## src/rtl/sipo_frame_controller.sv

```systemverilog
// rtl/sipo_frame_controller.sv - framed serial-in/parallel-out capture with valid/ready word output (optional PARITY_CHECK_EN)
module sipo_frame_controller #(
    parameter int WIDTH = 4
) (
    input  logic                         clk,
    input  logic                         reset,
    input  logic                         start,
    input  logic                         bit_valid,
    input  logic                         serial_in,
    output logic [WIDTH-1:0]             out_data,
    output logic                         out_valid,
    input  logic                         out_ready,
    output logic                         busy,
    output logic [$clog2(WIDTH+1)-1:0]   bit_count,
    output logic                         overrun,
    input  logic                         clear_overrun,
    output logic                         parity_err
);

    localparam int CW = $clog2(WIDTH+1);

    typedef enum logic [1:0] {
        S_IDLE   = 2'd0,
        S_SHIFT  = 2'd1,
        S_HOLD   = 2'd2
`ifdef PARITY_CHECK_EN
        , S_PARITY = 2'd3
`endif
    } state_t;

    state_t            state, state_n;
    logic [WIDTH-1:0]  sr, sr_n;
    logic [WIDTH-1:0]  data_n;
    logic [CW-1:0]     cnt_n;
    logic              ovr_n;
    logic              perr_q, perr_n;
    logic [WIDTH-1:0]  shifted;

    assign shifted   = {sr[WIDTH-2:0], serial_in};
    // Outputs decode only registered state, so out_ready never reaches out_valid/out_data combinationally
    assign out_valid = (state == S_HOLD);
`ifdef PARITY_CHECK_EN
    assign busy       = (state == S_SHIFT) || (state == S_PARITY);
    assign parity_err = perr_q;
`else
    assign busy       = (state == S_SHIFT);
    assign parity_err = 1'b0;
`endif

    // Next-state and datapath update: framing, bit capture, hold/handshake and overrun tracking
    always_comb begin
        state_n = state;
        sr_n    = sr;
        cnt_n   = bit_count;
        data_n  = out_data;
        perr_n  = perr_q;
        ovr_n   = overrun;
        // Clear first so any set below takes priority in the same cycle
        if (clear_overrun) begin
            ovr_n = 1'b0;
        end
        case (state)
            S_IDLE: begin
                if (start) begin
                    state_n = S_SHIFT;
                    cnt_n   = '0;
                    sr_n    = '0;
                end
            end
            S_SHIFT: begin
                if (start) begin
                    // Abort the partial frame and restart in place; a same-cycle bit is ignored
                    cnt_n = '0;
                    sr_n  = '0;
                end else if (bit_valid) begin
                    sr_n  = shifted;
                    cnt_n = bit_count + CW'(1);
                    if (bit_count == CW'(WIDTH-1)) begin
                        data_n = shifted;
`ifdef PARITY_CHECK_EN
                        state_n = S_PARITY;
`else
                        state_n = S_HOLD;
                        perr_n  = 1'b0;
`endif
                    end
                end
            end
`ifdef PARITY_CHECK_EN
            S_PARITY: begin
                if (start) begin
                    state_n = S_SHIFT;
                    cnt_n   = '0;
                    sr_n    = '0;
                end else if (bit_valid) begin
                    // Even parity: data bits plus parity bit must XOR to zero
                    perr_n  = (^sr) ^ serial_in;
                    state_n = S_HOLD;
                end
            end
`endif
            S_HOLD: begin
                if (out_ready) begin
                    cnt_n = '0;
                    if (start) begin
                        state_n = S_SHIFT;
                        sr_n    = '0;
                    end else begin
                        state_n = S_IDLE;
                    end
                end else if (start) begin
                    ovr_n = 1'b1;
                end
                // A bit arriving while the word is parked is lost, unless a restart claims the cycle
                if (bit_valid && !(start && out_ready)) begin
                    ovr_n = 1'b1;
                end
            end
            default: begin
                state_n = S_IDLE;
            end
        endcase
    end

    // State and datapath registers with synchronous active-high reset
    always_ff @(posedge clk) begin
        if (reset) begin
            state     <= S_IDLE;
            sr        <= '0;
            out_data  <= '0;
            bit_count <= '0;
            overrun   <= 1'b0;
            perr_q    <= 1'b0;
        end else begin
            state     <= state_n;
            sr        <= sr_n;
            out_data  <= data_n;
            bit_count <= cnt_n;
            overrun   <= ovr_n;
            perr_q    <= perr_n;
        end
    end

endmodule
```

## config.mk

```make
export PLATFORM = ihp-sg13g2
export DESIGN_NAME = sipo_frame_controller
export DESIGN_NICKNAME = d
export VERILOG_FILES = /design/src/rtl/sipo_frame_controller.sv
export SDC_FILE = /design/constraint.sdc
export NUM_CORES = 1
export LEC_CHECK = 0
export BUFFER_PORTS_ARGS = -buffer_cell sg13g2_buf_2
export CAP_MARGIN = 40
export CORE_AREA = 20 20 83 86
export DETAILED_ROUTE_END_ITERATION = 8
export DIE_AREA = 0 0 103 106
export GPL_TIMING_DRIVEN = 0
export PLACE_DENSITY = 0.53
export SLEW_MARGIN = 20
export SYNTH_ARGS = -nofsm -noshare
export SYNTH_HDL_FRONTEND = slang
export SYNTH_SLANG_ARGS = --single-unit
```

## constraint.sdc

```tcl
create_clock -name clk -period 1.7 [get_ports clk]
set_clock_uncertainty 0.2 [all_clocks]
set_input_delay 0.255 -clock clk [delete_from_list [all_inputs] [get_ports clk]]
set_output_delay 0.255 -clock clk [all_outputs]
set_load 0.03 [all_outputs]
```

==> flow_summary.toml, run 1 <==
[cts]
post-cts-setup-buffer-count = 0
clockBufferDepth = 2
clock_latency_ns = 0.18
clockRootBuffer = "buf_2"
cts_sinks = 13
holdBufCountCts = 0
htree_levels = 1
ctsResizeCount = 0
clk_pin_slew_ns = 0.08
tritoncts = "built"
cts_buffers = 3

[job]
cap_violations = 0

[timing]
timing.setup.tns_ns = 0
hold_viol_final = 0
tightest_slew_ns = 0.206
drv_fanout = 0
period_share = 0.747
slew_violations = 0
rsz0062_at_grt = "false"
finalCriticalPeriod_ns = 1.27
max-slew-margin-rel = 0.918
final-setup-viol-count = 0
fmax_mhz = 788

[routing]
num_vias = 578
drt_iter0_markers = 19
wl_mm = 2.28
drc = 0
detail_route.vias_per_cell = 5.30
antenna_left = 0
firstDrtPassIters = 4
routedWlPerCell_um = 20.9

[synthesis]
synth.avg_cell_area_um2 = 15.9
synth_area_um2 = 1200
synth_top_area_cell = "dfrbpq_1"
ys_seq_elements = 13
synth_cell_types = 21
synth_warnings = 1
syn_inst = 75
yosysTopAreaCellShare = 0.533
synthTopCellsByArea = "dfrbpq_1 (53%), a21oi_1 (9.9%), nand2_1 (5.5%)"
ys_seq_area_frac = 0.533

[grt]
grt_pass1_vias = 591
overflow = 0
grt_max_degree = 9
grt_pass1_wl_mm = 3.65
grt_util_metal4 = 0
grt.busiest_layer = "Metal2"
antenna_found_initial = 0
grt_usage = 0.0316
metal3_usage = 0.0444
metal2_usage = 0.0887

[floorplan]
core_um2 = 3770
io-pin-count = 18
rows = 16
tapCellCount = 0
die_h_um = 106
die_width_um = 103
start_util = 0.317
die_area_um2 = 10900

[placement]
place_area_um2 = 1440
port_buffers = 16
dp_hpwl_mm = 1.79
place_congestion = 0.464

[setup_path]
rr_endpoint = "out_data[1]$_SDFFE_PP0P_"
worst-setup-path-type = "register to register"
critical_path_peak_fanout = 8
ff2ff_setup_slack_ns = 0.43
startpoint_type = "register"
r2r_cells = 5
cp.required_ns = 1.56
regToRegStartpoint = "bit_count[0]$_SDFFE_PP0P_"
worst_setup_path_end_kind = "register"
critical_path_arrival_ns = 1.13

[power]
ir_drop_v = 0.00218
p_per_area_nw_per_um2 = 373
p_leak_nw = 146

[cells_and_area]
final_common_cell = "buf_2"
finalInstanceArea_um2 = 1480
antennaDiodeCount = 0
drive_above_1_share = 0.193
fillers = 254
synthToLayoutAreaGrowth_pct = 23.4
final_nets = 117
final_cell_mix = "buf_2 (19), a21oi_1 (13), dfrbpq_1 (13), tiehi (13), nand2_1 (9)"

[hold_path]
min_path_type = "input pin to register"
hp-start = "reset"
holdPathStages = 2
hold_end = "out_data[2]$_SDFFE_PP0P_"

[outcome]
status = "completed"
worst max path at each step:
| stage | startpoint | end | cells after the start |
|---|---|---|---|
| finish | bit_count[0]$_SDFFE_PP0P_ | out_data[1]$_SDFFE_PP0P_ | 5 |
| global route | bit_count[0]$_SDFFE_PP0P_ | out_data[0]$_SDFFE_PP0P_ | 5 |
| CTS | bit_count[0]$_SDFFE_PP0P_ | out_data[1]$_SDFFE_PP0P_ | 5 |
| detailed placement | bit_valid | out_data[1]$_SDFFE_PP0P_ | 6 |
| global placement | bit_valid | out_data[0]$_SDFFE_PP0P_ | 5 |
| floorplan | bit_count[0]$_SDFFE_PP0P_ | out_data[0]$_SDFFE_PP0P_ | 4 |
kinds of logic after synthesis:
family,Yosys count,share of synthesized area
flops,13,0.533
other cells,2,0.0121
simple gates,35,0.273
buf+inv,6,0.0303
compound gates,19,0.152
flip-flops by register name, indices dropped and copies added (netlist names):
register,flops
overrun,1
state,2
bit_count,3
out_data,4
sr,3
critical path: stages (launching register included):
cell	delay (ns)
dfrbpq_1	0.27
nand3b_1	0.16
nor4_2	0.15
buf_1	0.20
nand2b_1	0.11
a21oi_1	0.06
power by group:
group / switching (mW) / internal [mW]
registers: 0.00340 / 0.412
clock network: 0.0646 / 0.0374
logic: 0.0214 / 0.0121
Yosys cell counts (all sizes together):
cell type / count
nand2b: 6
nand3: 5
nand3b: 2
nor4: 1
nor2b: 3
and2: 3
a21oi: 13
dfrbpq: 13
o21ai: 4
a221oi: 1
a21o: 1
or2: 1
or4: 1
nor2: 2
tiehi: 1
inv: 4
buf: 2
tielo: 1
nand2: 10
nand4: 1
layer usage:
metal	up-vias	wire length [um]
Metal1	322	-
Metal2	244	1330
Metal3	12	878
Metal4	0	68
Metal5	-	0
per-stage QoR:
stage          std cells  total power, mW  hold WS [ns]  setup WS (ns)  utilization
3_5_place_dp         105            0.457        0.0917          0.390        0.382
5_1_grt              109            0.573       0.00931          0.298        0.391
2_1_floorplan         87            0.444        0.0733          0.514            -
3_3_place_gp         103            0.457        0.0906          0.390        0.378
4_1_cts              109            0.557       0.00638          0.404        0.391
6_report             109            0.551        0.0203          0.431        0.391
area by class of cell:
class                           count  area [um2]  area share
Clock buffer                        3        27.2      0.0185
Clock inverter                      1        5.44     0.00369
Buffer                              2        14.5     0.00984
Tie cell                           14         102      0.0689
Timing Repair Buffer               18         160       0.108
Sequential cell                    13         637       0.432
Inverter                            4        21.8      0.0148
Multi-Input combinational cell     54         508       0.344
No activity file was read; power rests on OpenSTA's default activity.
==> run 2: changes to the inputs <==
--- a/config.mk
+++ b/config.mk
@@ -5,13 +5,14 @@
 export SDC_FILE = /design/constraint.sdc
 export NUM_CORES = 1
 export LEC_CHECK = 0
+export ABC_AREA = 1
 export BUFFER_PORTS_ARGS = -buffer_cell sg13g2_buf_2
 export CAP_MARGIN = 40
 export CORE_AREA = 20 20 83 86
 export DETAILED_ROUTE_END_ITERATION = 8
 export DIE_AREA = 0 0 103 106
 export GPL_TIMING_DRIVEN = 0
-export PLACE_DENSITY = 0.53
+export PLACE_DENSITY = 0.59
 export SLEW_MARGIN = 20
 export SYNTH_ARGS = -nofsm -noshare
 export SYNTH_HDL_FRONTEND = slang
==> constraint.sdc (replaced) <==
create_clock -name clk -period 1.1 [get_ports clk]
set_clock_uncertainty 0.2 [all_clocks]
set_input_delay 0.165 -clock clk [delete_from_list [all_inputs] [get_ports clk]]
set_output_delay 0.165 -clock clk [all_outputs]
set_load 0.03 [all_outputs]
==> flow_summary.toml, run 2 <==
[job]
cap_violations = 0

[routing]
wl_metal4_um = 26
wl_metal3_mm = 1.08
drc = 0
routedWlPerCell_um = 18.8
wl_metal2_mm = 1.60
drt_iter0_markers = 37
num_vias = 706
firstDrtPassIters = 4
detail_route.vias_per_cell = 4.90
wl_mm = 2.71
antenna_left = 0

[grt]
grt_usage = 0.0350
grt_pass1_vias = 718
antenna_found_initial = 0
overflow = 0
grt_pass1_wl_mm = 4.23
grt_max_degree = 9

[cells_and_area]
antennaDiodeCount = 0
drive_above_1_share = 0.382
largest_reg_flops = 4
final_cell_mix = "buf_2 (20), nand2_1 (18), tiehi (13)"
fillers = 227
top_register = "out_data"
final_nets = 152
finalInstanceArea_um2 = 1930
synthToLayoutAreaGrowth_pct = 42.0
final_common_cell = "buf_2"
stdcell_count = 144
top_regs = "out_data x4, bit_count x3, sr x3"

[synthesis]
synthTopCellsByArea = "dfrbpq_1 (47%), nand2_1 (12%), a21oi_1 (8.7%)"
synth_most_common_cell = "nand2_1"
ys_seq_elements = 13
yosys-top-cells-count = "nand2_1 (22), a21oi_1 (13), dfrbpq_1 (13)"
ys_seq_area_frac = 0.468
syn_inst = 95
synth_cell_types = 20
synth_warnings = 1
synth_area_um2 = 1360
synth_top_flop_cell = "dfrbpq_1"
yosysTopAreaCellShare = 0.468
synth.avg_cell_area_um2 = 14.3
synth_top_area_cell = "dfrbpq_1"

[placement]
port_buffers = 16
placed_cells = 126
place_ws_ns = -0.298
place_congestion = 0.483
dp_hpwl_mm = 1.91
place_area_um2 = 1610

[setup_path]
crit_path_frequent_cell = "nor2_2"
r2r_cells = 8
cp.required_ns = 0.96
cp_num_cells = 8
path_delay_family = "simple AND/OR/NAND/NOR gates"
max_stage_delay_ns = 0.22
worst_setup_path_end_kind = "register"
crit_path_top_delay_cell = "dfrbpq_2"
critical_path_arrival_ns = 0.98
crit_buf_inv = 2
critical_path_peak_fanout = 5
worst-setup-path-type = "register to register"
worstPathCellList = "buf_8 > buf_8 > nor2_2 > nand2_1 > nand2_2 > nor2_2 > a21oi_2 > nor2_2"
startpoint_type = "register"

[timing]
hold_viol_final = 0
rsz0062_at_grt = "true"
slew_violations = 0
tightest_slew_ns = 0.160
fmax_mhz = 896
finalCriticalPeriod_ns = 1.12
max-slew-margin-rel = 0.936
whs_ns = 0.0507
final-setup-viol-count = 3
worst_slack_ns = -0.0160
drv_fanout = 0
period_share = 1.01

[cts]
cts_sinks = 13
clk_pin_slew_ns = 0.08
tritoncts = "built"
clock_latency_ns = 0.17
cts_buffers = 3
htree_levels = 1
clockBufferDepth = 2
clockRootBuffer = "buf_2"

[power]
internal_power_uw = 783
seq_power_share = 0.672
ir_drop_v = 0.00403
pwr-share-clk = 0.161
power.switching_uw = 178
p_leak_nw = 125
power_uw = 962
swShare = 0.185
p_per_area_nw_per_um2 = 498
comb_power_share = 0.168

[floorplan]
start_util = 0.361
io-pin-count = 18
tapCellCount = 0
die_width_um = 103
rows = 16
die_h_um = 106
core_um2 = 3770
die_area_um2 = 10900

[hold_path]
holdPathStages = 4
min_path_type = "input pin to register"

[outcome]
status = "finished with violations"
violations = "negative setup slack"
==> run 2: cell families (layout without fill, tap and decap cells) <==
logic type | count (synthesis) | count (layout) | share of synthesized area
buffers and inverters | 11 | 48 | 0.0813
DFF | 13 | 13 | 0.468
AOI/OAI and AO/OA | 17 | 17 | 0.121
other | 2 | 14 | 0.0107
and+or+nand+nor | 52 | 52 | 0.319
==> run 2: through the flow <==
step / setup TNS [ns] / util
floorplan: 0 / -
global placement: -0.0598 / 0.422
detailed placement: -2.33 / 0.428
CTS: 0 / 0.472
global route: -0.470 / 0.512
finish: -0.0283 / 0.512
==> run 2: power groups by stage <==
stage	Combinational, mW	Clock [mW]	Sequential (mW)
after detailed placement	0.103	0	0.658
after global placement	0.0995	0	0.657
after global routing	0.173	0.184	0.643
after floorplan	0.0719	0	0.659
after CTS	0.129	0.166	0.644
final	0.161	0.155	0.646
==> run 2: area by class of cell <==
type / count / area [um2] / area share
clock inverter: 1 / 5.44 / 0.00282
sequential: 13 / 646 / 0.334
tie: 14 / 102 / 0.0526
inverter: 7 / 49.0 / 0.0254
multi-input combinational: 69 / 648 / 0.335
clock buffer: 3 / 27.2 / 0.0141
timing repair buffer: 34 / 417 / 0.216
buffer: 3 / 38.1 / 0.0197
==> run 2: worst register-to-register path, stage delays in order (launching register included) <==
cell and delay, ns:
dfrbpq_2 0.22, buf_8 0.08, buf_8 0.07, nor2_2 0.03, nand2_1 0.06, nand2_2 0.05, nor2_2 0.13, a21oi_2 0.09
nor2_2 0.07
==> run 2: worst paths after layout <==
kind	startpoint	to	slack, ns
max	state[0]$_SDFFE_PP0P_	bit_count[1]$_SDFFE_PP0P_	-0.02
min	out_ready	state[1]$_SDFFE_PP0P_	0.05
max reg2reg	state[0]$_SDFFE_PP0P_	bit_count[1]$_SDFFE_PP0P_	-0.02
min reg2reg	out_data[1]$_SDFFE_PP0P_	out_data[1]$_SDFFE_PP0P_	0.11
==> run 2: per-layer routing <==
metal	share of wire	track usage
Metal2	0.59	0.0956
Metal3	0.40	0.0510
Metal4	0.0096	0
Metal5	0	0
==> run 2: repair_timing <==
item / CTS / global route
endpoints found under the hold margin: 6 / 0
pin swaps: 3 / 10
setup endpoints to repair: 14 / 15
gates resized for setup: 12 / 20
setup buffers: 5 / 6
hold buffers: 4 / 0
